This design was run with a modified .lib file in place of the original IHP SG13G2 PDK's. Gate delays, capacitances and power were changed (see the excerpt below), so these are not the results of the original IHP SG13G2. The PDK's .lef, .gds and wire RC files are unchanged.

File: config.mk
export PLATFORM = ihp-sg13g2
export DESIGN_NAME = alu_operand_loader_flat
export DESIGN_NICKNAME = d
export VERILOG_FILES = /design/src/rtl/alu_operand_loader_if.sv /design/src/rtl/alu_operand_loader.sv /design/src/flat_wrapper.sv
export SDC_FILE = /design/constraint.sdc
export NUM_CORES = 1
export LEC_CHECK = 0
export BUFFER_PORTS_ARGS = -buffer_cell sg13g2_buf_2
export CAP_MARGIN = 25
export CORE_MARGIN = 20
export CORE_UTILIZATION = 32
export CTS_CLUSTER_DIAMETER = 120
export DETAILED_ROUTE_END_ITERATION = 10
export GPL_TIMING_DRIVEN = 0
export LIB_FILES = /design/modified/sg13g2_stdcell_typ_1p20V_25C.lib
export PLACE_DENSITY = 0.55
export SYNTH_ARGS = -nofsm -noshare
export SYNTH_HDL_FRONTEND = slang
export SYNTH_SLANG_ARGS = --single-unit
File: constraint.sdc
create_clock -name clk -period 0.8 [get_ports clk]
set_input_delay 0.04 -clock clk [delete_from_list [all_inputs] [get_ports clk]]
set_output_delay 0.04 -clock clk [all_outputs]
set_load 0.1 [all_outputs]
File: src/rtl/alu_operand_loader_if.sv
// rtl/alu_operand_loader_if.sv - operand/select capture bus and issued-operation handshake
interface alu_operand_loader_if #(
    parameter int WIDTH   = 4,
    parameter int SEL_W   = 4,
    parameter int COUNT_W = 8
);
    logic [WIDTH-1:0]   din;
    logic               load;
    logic               abort;
    logic               op_ready;
    logic [WIDTH-1:0]   a_out;
    logic [WIDTH-1:0]   b_out;
    logic [SEL_W-1:0]   sel_out;
    logic               op_valid;
    logic               busy;
    logic [1:0]         phase;
    logic               overrun;
    logic [COUNT_W-1:0] op_count;

    modport master (
        output din, load, abort, op_ready,
        input  a_out, b_out, sel_out, op_valid, busy, phase, overrun, op_count
    );

    modport slave (
        input  din, load, abort, op_ready,
        output a_out, b_out, sel_out, op_valid, busy, phase, overrun, op_count
    );
endinterface

File: src/rtl/alu_operand_loader.sv
// rtl/alu_operand_loader.sv - three-strobe operand capture with registered valid/ready issue
module alu_operand_loader #(
    parameter int WIDTH   = 4,
    parameter int SEL_W   = 4,  // must not exceed WIDTH; taken from the low din bits
    parameter int COUNT_W = 8
) (
    input logic                clk,
    input logic                rst,
    alu_operand_loader_if.slave bus
);
    typedef enum logic [1:0] {
        S_A     = 2'b00,
        S_B     = 2'b01,
        S_SEL   = 2'b10,
        S_ISSUE = 2'b11
    } state_t;

    state_t             state;
    logic [WIDTH-1:0]   hold_a;
    logic [WIDTH-1:0]   hold_b;
    logic [WIDTH-1:0]   a_q;
    logic [WIDTH-1:0]   b_q;
    logic [SEL_W-1:0]   sel_q;
    logic               valid_q;
    logic               overrun_q;
    logic [COUNT_W-1:0] count_q;

    // Capture sequence, issue handshake, drop detection and completed-op counting.
    always_ff @(posedge clk) begin
        if (rst) begin
            state     <= S_A;
            hold_a    <= '0;
            hold_b    <= '0;
            a_q       <= '0;
            b_q       <= '0;
            sel_q     <= '0;
            valid_q   <= 1'b0;
            overrun_q <= 1'b0;
            count_q   <= '0;
        end else begin
            overrun_q <= 1'b0;
            case (state)
                S_A: begin
                    if (bus.abort) begin
                        state <= S_A;
                    end else if (bus.load) begin
                        hold_a <= bus.din;
                        state  <= S_B;
                    end
                end
                S_B: begin
                    if (bus.abort) begin
                        state <= S_A;
                    end else if (bus.load) begin
                        hold_b <= bus.din;
                        state  <= S_SEL;
                    end
                end
                S_SEL: begin
                    if (bus.abort) begin
                        state <= S_A;
                    end else if (bus.load) begin
                        a_q     <= hold_a;
                        b_q     <= hold_b;
                        sel_q   <= bus.din[SEL_W-1:0];
                        valid_q <= 1'b1;
                        state   <= S_ISSUE;
                    end
                end
                S_ISSUE: begin
                    // The operation is committed here: abort has no effect and any
                    // load is dropped and flagged.
                    if (bus.load) begin
                        overrun_q <= 1'b1;
                    end
                    if (valid_q && bus.op_ready) begin
                        valid_q <= 1'b0;
                        count_q <= count_q + 1'b1;
                        state   <= S_A;
                    end
                end
                default: state <= S_A;
            endcase
        end
    end

    assign bus.a_out    = a_q;
    assign bus.b_out    = b_q;
    assign bus.sel_out  = sel_q;
    assign bus.op_valid = valid_q;
    assign bus.overrun  = overrun_q;
    assign bus.op_count = count_q;
    assign bus.phase    = state;
    assign bus.busy     = (state != S_A);
endmodule

File: src/flat_wrapper.sv
// flat-port wrapper written by rule: the top's interface ports become plain ports
module alu_operand_loader_flat 
#(
    parameter int WIDTH   = 4,
    parameter int SEL_W   = 4,                                                       
    parameter int COUNT_W = 8
)
  (clk, rst, bus_din, bus_load, bus_abort, bus_op_ready, bus_a_out, bus_b_out, bus_sel_out, bus_op_valid, bus_busy, bus_phase, bus_overrun, bus_op_count);
  alu_operand_loader_if #(.WIDTH(WIDTH), .SEL_W(SEL_W), .COUNT_W(COUNT_W)) bus_i ();
  input logic clk;
  input logic rst;
  input wire logic [$bits(bus_i.din)-1:0] bus_din;
  input wire logic [$bits(bus_i.load)-1:0] bus_load;
  input wire logic [$bits(bus_i.abort)-1:0] bus_abort;
  input wire logic [$bits(bus_i.op_ready)-1:0] bus_op_ready;
  output wire logic [$bits(bus_i.a_out)-1:0] bus_a_out;
  output wire logic [$bits(bus_i.b_out)-1:0] bus_b_out;
  output wire logic [$bits(bus_i.sel_out)-1:0] bus_sel_out;
  output wire logic [$bits(bus_i.op_valid)-1:0] bus_op_valid;
  output wire logic [$bits(bus_i.busy)-1:0] bus_busy;
  output wire logic [$bits(bus_i.phase)-1:0] bus_phase;
  output wire logic [$bits(bus_i.overrun)-1:0] bus_overrun;
  output wire logic [$bits(bus_i.op_count)-1:0] bus_op_count;
  assign bus_i.din = bus_din;
  assign bus_i.load = bus_load;
  assign bus_i.abort = bus_abort;
  assign bus_i.op_ready = bus_op_ready;
  assign bus_a_out = bus_i.a_out;
  assign bus_b_out = bus_i.b_out;
  assign bus_sel_out = bus_i.sel_out;
  assign bus_op_valid = bus_i.op_valid;
  assign bus_busy = bus_i.busy;
  assign bus_phase = bus_i.phase;
  assign bus_overrun = bus_i.overrun;
  assign bus_op_count = bus_i.op_count;
  alu_operand_loader #(.WIDTH(WIDTH), .SEL_W(SEL_W), .COUNT_W(COUNT_W)) u_core (.clk(clk), .rst(rst), .bus(bus_i));
endmodule
File: ihp-sg13g2_excerpts/config.mk
# Excerpt of ihp-sg13g2/config.mk
# A value set with ?= is a default, which the design's own settings replace.
export DONT_USE_CELLS += \
sg13g2_lgcp_1 \
sg13g2_sighold \
sg13g2_slgcp_1 \
sg13g2_dfrbp_2
export CORE_MARGIN ?= 17.5
export PLACE_DENSITY ?= 0.65
export MIN_ROUTING_LAYER    ?= Metal2
export MAX_ROUTING_LAYER    ?= Metal5
File: ihp-sg13g2_excerpts/tech.lef
# Excerpt of ihp-sg13g2/lef/sg13g2_tech.lef
LAYER Metal2
  TYPE ROUTING ;
  DIRECTION VERTICAL ;
  PITCH 0.48 ;
  WIDTH 0.20 ;
END Metal2
LAYER Metal3
  TYPE ROUTING ;
  DIRECTION HORIZONTAL ;
  PITCH 0.42 ;
  WIDTH 0.20 ;
END Metal3
LAYER Metal4
  TYPE ROUTING ;
  DIRECTION VERTICAL ;
  PITCH 0.48 ;
  WIDTH 0.20 ;
END Metal4
LAYER Metal5
  TYPE ROUTING ;
  DIRECTION HORIZONTAL ;
  PITCH 0.42 ;
  WIDTH 0.20 ;
END Metal5
# Excerpt of ihp-sg13g2/lef/sg13g2_stdcell.lef
SITE CoreSite
  CLASS CORE ;
  SIZE 0.48 BY 3.78 ;
END CoreSite
File: ihp-sg13g2_excerpts/setRC.tcl
# Excerpt of ihp-sg13g2/setRC.tcl
# kohm/um and pF/um, for estimates until the routed wires are extracted.
set_layer_rc -layer Metal2 -resistance 2.53519E-03 -capacitance 1.69121E-04
set_layer_rc -layer Metal3 -resistance 1.54329E-03 -capacitance 1.82832E-04
set_layer_rc -layer Metal4 -resistance 6.31424E-04 -capacitance 1.66454E-04
set_layer_rc -layer Metal5 -resistance 6.84051E-04 -capacitance 8.57431E-05
set_wire_rc -signal -resistance 2.07259E-03 -capacitance 1.73072E-04
set_wire_rc -clock -resistance 2.48603E-03 -capacitance 1.44812E-04
File: ihp-sg13g2_excerpts/modified/cells.lib
/* modified .lib: these are not the original PDK's values */
/* An excerpt, not the whole library; the values are the modified ones that the flow read. It holds,
   for a selection of cell families, the type with the most total area after synthesis of run 1. It
   also covers part of the worst setup path after layout of run 1. Delay tables are given for some
   arcs of that path, cut to the rows and columns near its slews and loads. Further tables are
   examples, with their first few index points only. Other cells, attributes and tables are omitted.
   */
/* /design/modified/sg13g2_stdcell_typ_1p20V_25C.lib (modified) */
library (sg13g2_stdcell_typ_1p20V_25C) {
  delay_model : table_lookup;
  capacitive_load_unit (1,pf);
  leakage_power_unit : "1pW";
  time_unit : "1ns";
  voltage_unit : "1V";
  nom_voltage : 1.2;
  power_lut_template (POWER_7x7ds1) {
    variable_1 : input_transition_time;
    variable_2 : total_output_net_capacitance;
  }
  lu_table_template (TIMING_DELAY_7x7ds1) {
    variable_1 : input_net_transition;
    variable_2 : total_output_net_capacitance;
  }
  power_lut_template (passive_POWER_7x1ds1) {
    variable_1 : input_transition_time;
  }
  cell (sg13g2_a21oi_1) {
    area : 9.072;
    cell_leakage_power : 77.8444;
    pin (Y) {
      direction : "output";
      function : "!((A1*A2)+B1)";
      timing () {
        related_pin : "A1";
        timing_sense : negative_unate;
        timing_type : combinational;
        cell_rise (TIMING_DELAY_7x7ds1) {
          index_1 ("0.0186, 0.0966, 0.174");
          index_2 ("0.001, 0.0234");
          values ( \
            "0.0342444, 0.130453", \
            "0.0530329, 0.154148", \
            "0.0633177, 0.17407" \
          );
        }
      }
    }
    pin (A1) {
      direction : "input";
      capacitance : 0.00262211;
    }
    pin (A2) {
      direction : "input";
      capacitance : 0.00265306;
    }
    pin (B1) {
      direction : "input";
      capacitance : 0.00250411;
    }
  }
  cell (sg13g2_and2_1) {
    area : 9.072;
    cell_leakage_power : 89.4465;
    pin (X) {
      direction : "output";
      function : "(A*B)";
    }
    pin (A) {
      direction : "input";
      capacitance : 0.00294937;
    }
    pin (B) {
      direction : "input";
      capacitance : 0.0029419;
    }
  }
  cell (sg13g2_and3_1) {
    area : 12.7008;
    pin (X) {
      direction : "output";
      function : "(A*B*C)";
      timing () {
        related_pin : "B";
        timing_sense : positive_unate;
        timing_type : combinational;
        cell_rise (TIMING_DELAY_7x7ds1) {
          index_1 ("0.0186, 0.0966");
          index_2 ("0.001, 0.0234");
          values ( \
            "0.0525255, 0.0925232", \
            "0.0687839, 0.109164" \
          );
        }
      }
    }
    pin (A) {
      direction : "input";
      capacitance : 0.00294144;
    }
    pin (B) {
      direction : "input";
      capacitance : 0.00291672;
    }
    pin (C) {
      direction : "input";
      capacitance : 0.00292608;
    }
  }
  cell (sg13g2_buf_1) {
    area : 7.2576;
    cell_leakage_power : 52.9522;
    pin (X) {
      direction : "output";
      function : "A";
      timing () {
        related_pin : "A";
        timing_sense : positive_unate;
        timing_type : combinational;
        cell_rise (TIMING_DELAY_7x7ds1) {
          index_1 ("0.0186, 0.0966");
          index_2 ("0.001, 0.0234, 0.039, 0.0648");
          values ( \
            "0.0278325, 0.0645764, 0.088979, 0.129259", \
            "0.0464656, 0.0835677, 0.10801, 0.148226" \
          );
        }
      }
    }
    pin (A) {
      direction : "input";
      capacitance : 0.0024671;
    }
  }
  cell (sg13g2_dfrbpq_1) {
    area : 48.9888;
    cell_leakage_power : 229.732;
    pin (Q) {
      direction : "output";
      function : "IQ";
    }
    pin (CLK) {
      direction : "input";
      capacitance : 0.00365598;
      internal_power () {
        rise_power (passive_POWER_7x1ds1) {
          index_1 ("0.0186, 0.0966");
          values ( \
            "0.0124829, 0.0120464" \
          );
        }
      }
    }
    pin (D) {
      direction : "input";
      capacitance : 0.0018739;
    }
    pin (RESET_B) {
      direction : "input";
      capacitance : 0.00671439;
    }
    ff (IQ,IQN) {
      clear : "RESET_B'";
      clocked_on : "CLK";
      next_state : "D";
    }
  }
  cell (sg13g2_dfrbpq_2) {
    area : 50.8032;
    pin (Q) {
      direction : "output";
      function : "IQ";
      timing () {
        related_pin : "CLK";
        timing_sense : non_unate;
        timing_type : rising_edge;
        cell_fall (TIMING_DELAY_7x7ds1) {
          index_1 ("0.0186, 0.0966");
          index_2 ("0.001, 0.0468");
          values ( \
            "0.126765, 0.174168", \
            "0.155323, 0.202672" \
          );
        }
      }
    }
    pin (CLK) {
      direction : "input";
      capacitance : 0.00366836;
    }
    pin (D) {
      direction : "input";
      capacitance : 0.00187873;
    }
    pin (RESET_B) {
      direction : "input";
      capacitance : 0.00677255;
    }
    ff (IQ,IQN) {
      clear : "RESET_B'";
      clocked_on : "CLK";
      next_state : "D";
    }
  }
  cell (sg13g2_inv_1) {
    area : 5.4432;
    cell_leakage_power : 27.0914;
    pin (Y) {
      direction : "output";
      function : "!(A)";
      timing () {
        related_pin : "A";
        timing_sense : negative_unate;
        timing_type : combinational;
        cell_rise (TIMING_DELAY_7x7ds1) {
          index_1 ("0.0186, 0.0966");
          index_2 ("0.0234, 0.039, 0.0648");
          values ( \
            "0.056032, 0.0845704, 0.13168", \
            "0.0840701, 0.113746, 0.161008" \
          );
        }
      }
    }
    pin (A) {
      direction : "input";
      capacitance : 0.00243733;
    }
  }
  cell (sg13g2_mux2_1) {
    area : 18.144;
    cell_leakage_power : 184.754;
    pin (X) {
      direction : "output";
      function : "(!S*A0)+(S*A1)";
      timing () {
        related_pin : "A0";
        timing_sense : positive_unate;
        timing_type : combinational;
        cell_rise (TIMING_DELAY_7x7ds1) {
          index_1 ("0.0186, 0.0966, 0.174");
          index_2 ("0.001, 0.0234");
          values ( \
            "0.0458799, 0.0868911", \
            "0.0665036, 0.107708", \
            "0.0805379, 0.122261" \
          );
        }
      }
      internal_power () {
        related_pin : "S";
        rise_power (POWER_7x7ds1) {
          index_1 ("0.0186, 0.0966, 0.174");
          index_2 ("0.001, 0.0234");
          values ( \
            "0.0127075, 0.0132403", \
            "0.0125796, 0.0130854", \
            "0.0125359, 0.0129426" \
          );
        }
      }
    }
    pin (A0) {
      direction : "input";
      capacitance : 0.0035313;
    }
    pin (A1) {
      direction : "input";
      capacitance : 0.00366345;
    }
    pin (S) {
      direction : "input";
      capacitance : 0.00641389;
    }
  }
  cell (sg13g2_nand2_1) {
    area : 7.2576;
    cell_leakage_power : 69.8712;
    pin (Y) {
      direction : "output";
      function : "!(A*B)";
      timing () {
        related_pin : "B";
        timing_sense : negative_unate;
        timing_type : combinational;
        cell_fall (TIMING_DELAY_7x7ds1) {
          index_1 ("0.0966, 0.174");
          index_2 ("0.001, 0.0234");
          values ( \
            "0.0310411, 0.0858312", \
            "0.038465, 0.102107" \
          );
        }
      }
      internal_power () {
        related_pin : "B";
        rise_power (POWER_7x7ds1) {
          index_1 ("0.0186, 0.0966, 0.174");
          index_2 ("0.001, 0.0234, 0.039");
          values ( \
            "0.00270459, 0.00290915, 0.00287493", \
            "0.00249308, 0.00272041, 0.00272762", \
            "0.00265438, 0.00263491, 0.00268636" \
          );
        }
      }
    }
    pin (A) {
      direction : "input";
      capacitance : 0.00369399;
    }
    pin (B) {
      direction : "input";
      capacitance : 0.00381199;
    }
  }
  cell (sg13g2_nor2_1) {
    area : 7.2576;
    cell_leakage_power : 58.0465;
    pin (Y) {
      direction : "output";
      function : "!(A+B)";
      timing () {
        related_pin : "A";
        timing_sense : negative_unate;
        timing_type : combinational;
        cell_rise (TIMING_DELAY_7x7ds1) {
          index_1 ("0.0186, 0.0966");
          index_2 ("0.001, 0.0234, 0.039");
          values ( \
            "0.0281051, 0.115854, 0.176006", \
            "0.0439591, 0.136707, 0.197061" \
          );
        }
      }
    }
    pin (A) {
      direction : "input";
      capacitance : 0.00343597;
    }
    pin (B) {
      direction : "input";
      capacitance : 0.00329854;
    }
  }
  cell (sg13g2_o21ai_1) {
    area : 9.072;
    cell_leakage_power : 68.3856;
    pin (Y) {
      direction : "output";
      function : "!((A1+A2)*B1)";
      timing () {
        related_pin : "A1";
        timing_sense : negative_unate;
        timing_type : combinational;
        cell_rise (TIMING_DELAY_7x7ds1) {
          index_1 ("0.0186, 0.0966");
          index_2 ("0.001, 0.0234, 0.039");
          values ( \
            "0.0454522, 0.152066, 0.225069", \
            "0.0648368, 0.174102, 0.247297" \
          );
        }
      }
    }
    pin (A1) {
      direction : "input";
      capacitance : 0.00404586;
    }
    pin (A2) {
      direction : "input";
      capacitance : 0.00400872;
    }
    pin (B1) {
      direction : "input";
      capacitance : 0.00385156;
    }
  }
  cell (sg13g2_tiehi) {
    area : 7.2576;
    cell_leakage_power : 50.5175;
    pin (L_HI) {
      direction : "output";
      function : "1";
    }
  }
  cell (sg13g2_xnor2_1) {
    area : 14.5152;
    cell_leakage_power : 148.023;
    pin (Y) {
      direction : "output";
      function : "!(A^B)";
      timing () {
        related_pin : "A";
        timing_sense : non_unate;
        timing_type : combinational;
        cell_rise (TIMING_DELAY_7x7ds1) {
          index_1 ("0.0186, 0.0966");
          index_2 ("0.001, 0.0234");
          values ( \
            "0.0489565, 0.167773", \
            "0.073744, 0.196725" \
          );
        }
      }
    }
    pin (A) {
      direction : "input";
      capacitance : 0.00618397;
    }
    pin (B) {
      direction : "input";
      capacitance : 0.00559714;
    }
  }
}
The following results are with the modified .lib, not the original.
### Cells and area after synthesis of run 1, for the excerpt's cell types

Instances and area
* dfrbpq_1: number 32, area of all instances 1567.6 um2
* nand2_1: number 30, area of all instances 217.7 um2
* mux2_1: number 8, area of all instances 145.2 um2
* a21oi_1: number 15, area of all instances 136.1 um2
* and2_1: number 8, area of all instances 72.6 um2
* xnor2_1: number 5, area of all instances 72.6 um2
* nor2_1: number 9, area of all instances 65.3 um2
* buf_1: number 4, area of all instances 29.0 um2
* inv_1: number 5, area of all instances 27.2 um2
* and3_1: number 1, area of all instances 12.7 um2
* o21ai_1: number 1, area of all instances 9.1 um2
* tiehi: number 1, area of all instances 7.3 um2
* types not in the excerpt (7): number 18, area of all instances 212.3 um2
* total: number 137, area of all instances 2574.6 um2

### Worst setup path after layout of run 1, arc by arc

Loads are pin plus wire capacitance. Wire resistance can move a delay away from a plain table lookup.

* kind: flip-flop to flip-flop
* launch clock arrival: 0.1167 ns

Arc by arc
* dfrbpq_2: arc CLK->Q, edge in and out rise->fall, wire delay to the input 0.0000 ns, input slew 0.0209 ns, fanout 7, load capacitance 0.0327 pF, cell delay 0.1602 ns
* inv_1: arc A->Y, edge in and out fall->rise, wire delay to the input 0.0004 ns, input slew 0.0476 ns, fanout 6, load capacitance 0.0271 pF, cell delay 0.0732 ns
* and3_1: arc B->X, edge in and out rise->rise, wire delay to the input 0.0002 ns, input slew 0.0770 ns, fanout 3, load capacitance 0.0143 pF, cell delay 0.0886 ns
* buf_1: arc A->X, edge in and out rise->rise, wire delay to the input 0.0001 ns, input slew 0.0393 ns, fanout 3, load capacitance 0.0187 pF, cell delay 0.0618 ns
* buf_1: arc A->X, edge in and out rise->rise, wire delay to the input 0.0001 ns, input slew 0.0470 ns, fanout 8, load capacitance 0.0498 pF, cell delay 0.1121 ns
* nand2_1: arc B->Y, edge in and out rise->fall, wire delay to the input 0.0013 ns, input slew 0.1162 ns, fanout 1, load capacitance 0.0034 pF, cell delay 0.0391 ns
* a21oi_1: arc A1->Y, edge in and out fall->rise, wire delay to the input 0.0000 ns, input slew 0.0219 ns, fanout 1, load capacitance 0.0050 pF, cell delay 0.0523 ns

* data arrival time: 0.7062 ns
* required time: 0.8270 ns
* path slack: 0.1208 ns

The following results are with the modified .lib, not the original.
==> flow_summary.json, run 1 <==
{
  "status": "complete, no violations",
  "start_util_pct": 33.2,
  "fin_ws_ps": 121,
  "clkTransAtPathRegs_ps": 20,
  "clk_latency_ps": 120,
  "place_hpwl_mm": 3.70,
  "post-place-ws_ps": 96.8,
  "nWellTaps": 0,
  "synth_area_um2": 2570,
  "setup_tns_ps": 0,
  "die_h_um": 130,
  "syn_area_per_cell_um2": 18.8,
  "period_minus_slack_ps": 679,
  "tightest_slew_ps": 183,
  "critPathArrivalTime_ps": 710,
  "htreeDepth": 3,
  "synth-compound-area-share_pct": 5.64,
  "reg2reg_from": "u_core.bus.phase[0]$_SDFFE_PP0P_",
  "p_seq_share_pct": 66.6,
  "drive_gt1_share_pct": 23.3,
  "final_cell_area_um2": 3330,
  "slew_viol_final": 0,
  "grt_pass1_vias": 1129,
  "drtIter0Drc": 26,
  "yosysUniqueCellTypes": 19,
  "critPathRequiredTime_ps": 830,
  "combPwrFrac_pct": 4.1,
  "io_buffers": 33,
  "dpl-instance-area_um2": 3150,
  "yosysMostFrequentCell": "dfrbpq_1",
  "ctsResizeCount": 0,
  "synth_comb_area_leader": "simple AND/OR/NAND/NOR gates",
  "num-fill-cells": 502,
  "synthToLayoutAreaGrowth_pct": 29.5,
  "grt_pass1_wl_mm": 7.63,
  "path_buf_inv": 3,
  "skew_ps": 3.91,
  "coreArea_um2": 7760,
  "vdd_drop_max_mv": 8.26,
  "path_cells": "inv_1, and3_1, buf_1, buf_1, nand2_1, a21oi_1",
  "antenna_cells": 0,
  "track_usage_pct": 4.33,
  "rows": 23,
  "crit_fanout": 8,
  "path_class": "flop to flop",
  "switching_share_pct": 15.0,
  "drt_pass1_iterations": 4,
  "slowest_stage": "dfrbpq_2",
  "max_stage_delay_ps": 160,
  "cts-buffers-inserted": 9,
  "clk_path_buf_depth": 2,
  "postLayoutCoreUtil_pct": 43.0,
  "antenna_found_initial": 0,
  "fmax_mhz": 1470,
  "wl_mm": 4.88,
  "timing.final.crit_share_pct": 84.9,
  "leakagePower_nw": 234,
  "critical-path-top-delay-family": "buffers and inverters",
  "ys_seq_area_share_pct": 60.9,
  "rsz0062_at_grt": "no",
  "wl_per_cell_um": 21.9,
  "p_total_mw": 3.73,
  "syn_inst": 137,
  "dieArea_um2": 16800,
  "synthMuxAreaShare_pct": 5.64,
  "reg2reg_setup_slack_ps": 120,
  "ys_ff_latch": 32,
  "layout.nets": 229,
  "route.detailed.drc": 0,
  "reg2reg_to": "u_core.bus.sel_out[2]$_SDFFE_PP0P_",
  "rr_worst_depth": 6,
  "routed_via_density": 4.82,
  "min_from": "rst",
  "num_io_pins": 34,
  "ctsHoldBuffers": 0,
  "setup_viol": 0,
  "cts_post_setup_buffers_inserted": 0,
  "start_kind": "flop",
  "vias": 1074,
  "die_w_um": 130,
  "antenna_left": 0,
  "p_clk_share_pct": 29.3,
  "synthSimpleGateAreaFrac_pct": 20.9,
  "worst_hold_path.endpoint": "u_core.bus.phase[1]$_SDFFE_PP0P_",
  "synthFlopType": "dfrbpq_1",
  "synthTopCellsByArea": "dfrbpq_1 (61%), nand2_1 (8.5%), mux2_1 (5.6%)",
  "critPathMostFrequentCell": "buf_1",
  "numClockSinks": 32,
  "synth.top_cell.area_share_pct": 60.9,
  "cts-root-buf": "buf_4",
  "synthXorXnorAreaFrac_pct": 4.51,
  "gp_congestion": 0.496,
  "max_slew_margin_pct": 92.7,
  "internal-power_mw": 3.17,
  "yosys_warnings": 1,
  "cts_tree": "built",
  "synthTopCellsByCount": "dfrbpq_1 (32), nand2_1 (30), a21oi_1 (15)",
  "powerDensity_nw_per_um2": 1120,
  "grt_max_degree": 9,
  "end_kind": "flop",
  "p_switching_mw": 0.562,
  "overflow": 0,
  "hold_viol": 0,
  "drv_cap": 0,
  "min_path_type": "primary input to flop",
  "drv_fanout": 0,
  "synth_top_cell_by_area": "dfrbpq_1",
  "whs_path_depth": 2
}
==> routing by layer <==
metal   vias up  routed length (um)  GRT usage (%)  share of wire [%]
Metal3        0                2170           6.77                 44
Metal1      620                   -              -                  -
Metal4        0                   0              0                  0
Metal5        -                   0              0                  0
Metal2      454                2710           11.1                 56
==> worst reg2reg max path, stage by stage, from the launching register on <==
cell      delay [ps]
dfrbpq_2         160
inv_1             70
and3_1            90
buf_1             60
buf_1            110
nand2_1           40
a21oi_1           50
==> state kept, by name, indices dropped and copies added, names as in the netlist <==
name                 cells
u_core.bus.a_out         4
u_core.bus.op_count      8
u_core.bus.op_valid      1
u_core.hold_b            4
u_core.hold_a            4
u_core.bus.phase         2
u_core.bus.sel_out       4
u_core.bus.overrun       1
u_core.bus.b_out         4
==> stage by stage <==
step	hold slack [ps]	instances
detailed placement	142	206
floorplan	79.8	168
CTS	12.2	220
global placement	137	201
global route	13.9	223
finish	16.3	223
==> power by group through the flow <==
stage	combinational, mW	clock, mW	sequential, mW
floorplan	0.0870	0	2.52
finish	0.153	1.09	2.49
global route	0.166	1.20	2.49
CTS	0.153	1.13	2.49
global placement	0.145	0	2.50
detailed placement	0.152	0	2.50
==> worst max-delay path by stage <==
stage	cells past startpoint	endpoint	start
6_report	6	u_core.bus.sel_out[2]$_SDFFE_PP0P_	u_core.bus.phase[0]$_SDFFE_PP0P_
3_5_place_dp	4	u_core.bus.op_count[7]$_SDFFE_PP0P_	u_core.bus.phase[0]$_SDFFE_PP0P_
4_1_cts	4	u_core.bus.op_count[6]$_SDFFE_PP0P_	u_core.bus.phase[1]$_SDFFE_PP0P_
3_3_place_gp	4	u_core.bus.op_count[7]$_SDFFE_PP0P_	u_core.bus.phase[1]$_SDFFE_PP0P_
2_1_floorplan	4	u_core.bus.op_count[7]$_SDFFE_PP0P_	u_core.bus.phase[1]$_SDFFE_PP0P_
5_1_grt	6	u_core.bus.a_out[3]$_SDFFE_PP0P_	u_core.bus.phase[0]$_SDFFE_PP0P_
==> final cells by class <==
cell class,instances,area [um2],area share (%)
buffer,4,29.0,0.871
sequential,32,1580,47.4
clock inverter,5,27.2,0.816
timing repair buffer,41,365,10.9
clock buffer,9,131,3.92
tie,32,232,6.96
inverter,5,27.2,0.816
multi-input combinational,95,943,28.3
==> cell families after synthesis <==
| logic type | after synthesis |
|---|---|
| AO/OA/AOI/OAI | 16 |
| XOR/XNOR | 8 |
| buffers and inverters | 9 |
| flip-flops | 32 |
| multiplexers | 8 |
| other | 1 |
| AND/OR/NAND/NOR | 63 |
==> layout by cell type, fill, tap and decap left out <==
cell type and count:
buf_2 33, tiehi 32, nand2_1 30, dfrbpq_1 25
a21oi_1 15, buf_1 11, inv_1 10, buf_4 10
nor2_1 9, mux2_1 8, and2_1 8, dfrbpq_2 7
nand3_1 6, xnor2_1 5, xor2_1 3, nand4_1 3
and4_1 2, nor3_1 2, nor2b_2 1, and3_1 1
o21ai_1 1, nor4_2 1
Power figures use the tool's default switching activity.
==> run 2: changes to the inputs <==
--- a/config.mk
+++ b/config.mk
@@ -13,7 +13,7 @@
 export DETAILED_ROUTE_END_ITERATION = 10
 export GPL_TIMING_DRIVEN = 0
 export LIB_FILES = /design/modified/sg13g2_stdcell_typ_1p20V_25C.lib
-export PLACE_DENSITY = 0.55
+export PLACE_DENSITY = 0.53
 export SYNTH_ARGS = -nofsm -noshare
 export SYNTH_HDL_FRONTEND = slang
 export SYNTH_SLANG_ARGS = --single-unit
The following results are with the modified .lib, not the original.
==> flow_summary.json, run 2 (synthesis results as in run 1) <==
{
  "powerDensity_nw_per_um2": 1130,
  "p_switching_mw": 0.549,
  "reg2reg_to": "u_core.bus.op_count[6]$_SDFFE_PP0P_",
  "htreeDepth": 3,
  "tightest_slew_ps": 212,
  "p_total_mw": 3.73,
  "min_path_type": "primary input to flop",
  "num_io_pins": 34,
  "drv_cap": 0,
  "skew_ps": 3.20,
  "final_cell_mix": "buf_2 (33), tiehi (32), nand2_1 (30)",
  "hold_viol": 0,
  "synthToLayoutAreaGrowth_pct": 28.8,
  "antenna_found_initial": 0,
  "internal-power_mw": 3.18,
  "place_hpwl_mm": 3.83,
  "drtIter0Drc": 39,
  "routed_via_density": 4.98,
  "cts_post_setup_buffers_inserted": 0,
  "p_clk_share_pct": 29.3,
  "grt_max_degree": 9,
  "drv_fanout": 0,
  "num-fill-cells": 499,
  "leakagePower_nw": 238,
  "slew_viol_final": 0,
  "drive_gt1_share_pct": 23.0,
  "route.detailed.drc": 0,
  "die_h_um": 130,
  "dp.cells": 206,
  "p_seq_share_pct": 66.7,
  "status": "complete, no violations",
  "cts_tree": "built",
  "crit_fanout": 8,
  "layout_commonest_cell": "buf_2",
  "start_kind": "flop",
  "switching_share_pct": 14.7,
  "antenna_cells": 0,
  "wl_per_cell_um": 21.7,
  "setup_viol": 0,
  "overflow": 0,
  "rows": 23,
  "drt_pass1_iterations": 4,
  "min_from": "rst",
  "end_kind": "flop",
  "clk_latency_ps": 120,
  "grt_pass1_vias": 1173,
  "cts-buffers-inserted": 9,
  "fin_cells": 222,
  "numClockSinks": 32,
  "timing.final.crit_share_pct": 88.3,
  "ctsResizeCount": 0,
  "vdd_drop_max_mv": 11.8,
  "reg2reg_from": "u_core.bus.phase[1]$_SDFFE_PP0P_",
  "combPwrFrac_pct": 4.1,
  "ctsHoldBuffers": 0,
  "critPathArrivalTime_ps": 740,
  "dieArea_um2": 16800,
  "start_util_pct": 33.2,
  "final_cell_area_um2": 3320,
  "track_usage_pct": 4.29,
  "setup_tns_ps": 0,
  "gp_congestion": 0.501,
  "antenna_left": 0,
  "critPathRequiredTime_ps": 830,
  "largest_register_ffs": 8,
  "wl_mm": 4.83,
  "cts-root-buf": "buf_4",
  "clk_path_buf_depth": 2,
  "period_minus_slack_ps": 706,
  "fmax_mhz": 1420,
  "path_class": "flop to flop",
  "grt_pass1_wl_mm": 7.60,
  "die_w_um": 130,
  "multiInputGateArea_um2": 943,
  "io_buffers": 33,
  "vias": 1105,
  "dpl-instance-area_um2": 3150,
  "clkTransAtPathRegs_ps": 20,
  "reg2reg_setup_slack_ps": 90,
  "seq_area_um2": 1580,
  "crit_path_end": "u_core.bus.op_count[6]$_SDFFE_PP0P_",
  "max_slew_margin_pct": 91.5,
  "nWellTaps": 0,
  "rsz0062_at_grt": "no",
  "rr_worst_depth": 4,
  "coreArea_um2": 7760,
  "layout.nets": 226,
  "critPathLaunch": "u_core.bus.phase[1]$_SDFFE_PP0P_"
}
## run 2: worst max-delay path, cell delays in order (launching register included)
cell,delay (ps)
dfrbpq_2,170
nand4_1,190
nor3_1,120
xnor2_1,100
nor2_1,30
## run 2: worst min path at each step
stage	to	depth (start not counted)
after floorplan	u_core.bus.op_valid$_SDFFE_PP0P_	1
after global placement	u_core.bus.op_valid$_SDFFE_PP0P_	2
after detailed placement	u_core.bus.op_valid$_SDFFE_PP0P_	2
after CTS	u_core.bus.phase[1]$_SDFFE_PP0P_	2
after global routing	u_core.bus.b_out[3]$_SDFFE_PP0P_	2
final	u_core.bus.phase[1]$_SDFFE_PP0P_	2
## run 2: stage by stage
stage | utilization (%) | hold slack (ps) | setup WS [ps]
after detailed placement | 40.6 | 136 | 82.0
after floorplan | - | 79.8 | 33.4
final | 42.7 | 11.2 | 93.8
after global routing | 42.7 | 4.46 | 6.15
after CTS | 42.7 | 7.34 | 74.5
after global placement | 40.1 | 135 | 101
## run 2: cell type report
| type | instances | share of cell area (%) |
|---|---|---|
| tie | 32 | 7.00 |
| inverter | 5 | 0.821 |
| multi-input combinational | 95 | 28.4 |
| clock inverter | 7 | 1.15 |
| sequential | 32 | 47.6 |
| buffer | 4 | 0.875 |
| timing repair buffer | 38 | 10.1 |
| clock buffer | 9 | 3.94 |
## run 2: metal layers
metal | track usage [%] | wire [um]
Metal5 | 0 | 4
Metal4 | 0 | 22
Metal3 | 6.28 | 2000
Metal2 | 11.6 | 2800
## run 2: power groups by stage
stage / logic, mW / clock network [mW] / registers, mW
5_1_grt: 0.166 / 1.19 / 2.49
3_3_place_gp: 0.145 / 0 / 2.50
6_report: 0.153 / 1.09 / 2.49
3_5_place_dp: 0.152 / 0 / 2.50
2_1_floorplan: 0.0870 / 0 / 2.52
4_1_cts: 0.153 / 1.12 / 2.49
==> run 3: changes to the inputs <==
--- a/config.mk
+++ b/config.mk
@@ -7,13 +7,15 @@
 export LEC_CHECK = 0
 export BUFFER_PORTS_ARGS = -buffer_cell sg13g2_buf_2
 export CAP_MARGIN = 25
+export CELL_PAD_IN_SITES_DETAIL_PLACEMENT = 0
+export CELL_PAD_IN_SITES_GLOBAL_PLACEMENT = 2
 export CORE_MARGIN = 20
 export CORE_UTILIZATION = 32
 export CTS_CLUSTER_DIAMETER = 120
 export DETAILED_ROUTE_END_ITERATION = 10
 export GPL_TIMING_DRIVEN = 0
 export LIB_FILES = /design/modified/sg13g2_stdcell_typ_1p20V_25C.lib
-export PLACE_DENSITY = 0.53
+export PLACE_DENSITY = 0.74
 export SYNTH_ARGS = -nofsm -noshare
 export SYNTH_HDL_FRONTEND = slang
 export SYNTH_SLANG_ARGS = --single-unit
The following results are with the modified .lib, not the original.
==> flow_summary.json, run 3 (synthesis results as in run 1) <==
{
  "tightest_slew_ps": 227,
  "slowest_stage": "nand4_1",
  "vias": 1096,
  "period_minus_slack_ps": 713,
  "layout.nets": 226,
  "cts-root-buf": "buf_4",
  "drive_gt1_share_pct": 23.0,
  "route.detailed.drc": 0,
  "powerDensity_nw_per_um2": 1130,
  "wl_mm": 4.96,
  "num-fill-cells": 492,
  "nWellTaps": 0,
  "io_buffers": 33,
  "rsz0062_at_grt": "no",
  "ctsHoldBuffers": 0,
  "status": "complete, no violations",
  "hold_viol": 0,
  "slew_viol_final": 0,
  "p_seq_share_pct": 66.5,
  "path_class": "flop to flop",
  "drv_fanout": 0,
  "wl_metal4_um": 19,
  "ctsResizeCount": 0,
  "fin_cells": 222,
  "vdd_drop_max_mv": 5.60,
  "layout_commonest_cell": "buf_2",
  "clk_latency_ps": 120,
  "place_hpwl_mm": 3.86,
  "die_h_um": 130,
  "rows": 23,
  "cts-buffers-inserted": 9,
  "drt_pass1_iterations": 4,
  "wl_metal3_mm": 2.13,
  "critPathRequiredTime_ps": 830,
  "die_w_um": 130,
  "p_clk_share_pct": 29.3,
  "leakagePower_nw": 240,
  "crit_fanout": 7,
  "coreArea_um2": 7760,
  "fmax_mhz": 1400,
  "overflow": 0,
  "grt_pass1_wl_mm": 8.00,
  "antenna_found_initial": 0,
  "setup_tns_ps": 0,
  "skew_ps": 1.58,
  "timing.final.crit_share_pct": 89.1,
  "grt_max_degree": 9,
  "grt_pass1_vias": 1196,
  "critPathArrivalTime_ps": 740,
  "path_cells": "nand4_1, nor3_1, xnor2_1, nor2_1",
  "synthToLayoutAreaGrowth_pct": 28.8,
  "clk_path_buf_depth": 2,
  "start_kind": "flop",
  "max_stage_delay_ps": 200,
  "setup_viol": 0,
  "cts_post_setup_buffers_inserted": 0,
  "start_util_pct": 33.2,
  "dieArea_um2": 16800,
  "switching_share_pct": 14.9,
  "drtIter0Drc": 24,
  "antenna_cells": 0,
  "numClockSinks": 32,
  "reg2reg_setup_slack_ps": 90,
  "antenna_left": 0,
  "final_cell_mix": "buf_2 (33), tiehi (32), nand2_1 (30)",
  "p_switching_mw": 0.556,
  "gp_congestion": 0.499,
  "track_usage_pct": 4.49,
  "largest_register_ffs": 8,
  "routed_via_density": 4.94,
  "combPwrFrac_pct": 4.1,
  "drv_cap": 0,
  "clkTransAtPathRegs_ps": 20,
  "htreeDepth": 3,
  "min_path_type": "primary input to flop",
  "cts_tree": "built",
  "num_io_pins": 34,
  "dp.cells": 206,
  "end_kind": "flop",
  "wl_per_cell_um": 22.3,
  "max_slew_margin_pct": 91.0,
  "internal-power_mw": 3.18,
  "wl_metal2_mm": 2.82
}
==> run 3: cell counts in the layout (fill, tap and decap cells not counted) <==
Identical to the previous run, type by type.
==> run 3: cell type report <==
cell class	instances	area, um2	area share, %
Clock buffer	9	131	3.94
Inverter	5	27.2	0.821
Tie cell	32	232	7.00
Buffer	4	29.0	0.875
Clock inverter	7	38.1	1.15
Sequential cell	32	1580	47.6
Timing Repair Buffer	38	336	10.1
Multi-Input combinational cell	95	943	28.4
==> run 3: worst paths after layout <==
check / startpoint / endpoint / cells after the start
setup / recovery: u_core.bus.phase[0]$_SDFFE_PP0P_ / u_core.bus.op_count[6]$_SDFFE_PP0P_ / 4
hold reg to reg: u_core.hold_b[0]$_SDFFE_PP0P_ / u_core.bus.b_out[0]$_SDFFE_PP0P_ / 2
setup reg to reg: u_core.bus.phase[0]$_SDFFE_PP0P_ / u_core.bus.op_count[6]$_SDFFE_PP0P_ / 4
hold / removal: rst / u_core.bus.phase[1]$_SDFFE_PP0P_ / 2
==> run 3: power groups by stage <==
stage / registers [mW] / logic, mW / clock network [mW]
2_1_floorplan: 2.52 / 0.0870 / 0
3_3_place_gp: 2.50 / 0.146 / 0
3_5_place_dp: 2.50 / 0.153 / 0
4_1_cts: 2.49 / 0.154 / 1.14
5_1_grt: 2.49 / 0.168 / 1.22
6_report: 2.49 / 0.154 / 1.10
==> run 3: metal layers <==
layer   vias up  share of wire, %  global-route usage, %
Metal1      612                 -                      -
Metal2      478                57                   11.8
Metal3        6                43                   6.85
Metal4        0              0.38                      0
Metal5        -                 0                      0
==> run 3: critical path: cells and delay by family (launching register included) <==
kind	cells	cell delay, ps
XOR/XNOR	1	100
flip-flops	1	170
AND/OR/NAND/NOR	3	350
==> run 3: metrics by stage <==
step	util [%]	hold slack [ps]	power [mW]	setup slack, ps	cell area [um2]
floorplan	-	79.8	2.60	33.4	2810
global placement	40.1	136	2.65	97.4	3110
detailed placement	40.6	140	2.66	81.2	3150
CTS	42.7	10.5	3.78	76.5	3320
global route	42.7	7.32	3.87	25.4	3320
finish	42.7	14.4	3.74	87.1	3320
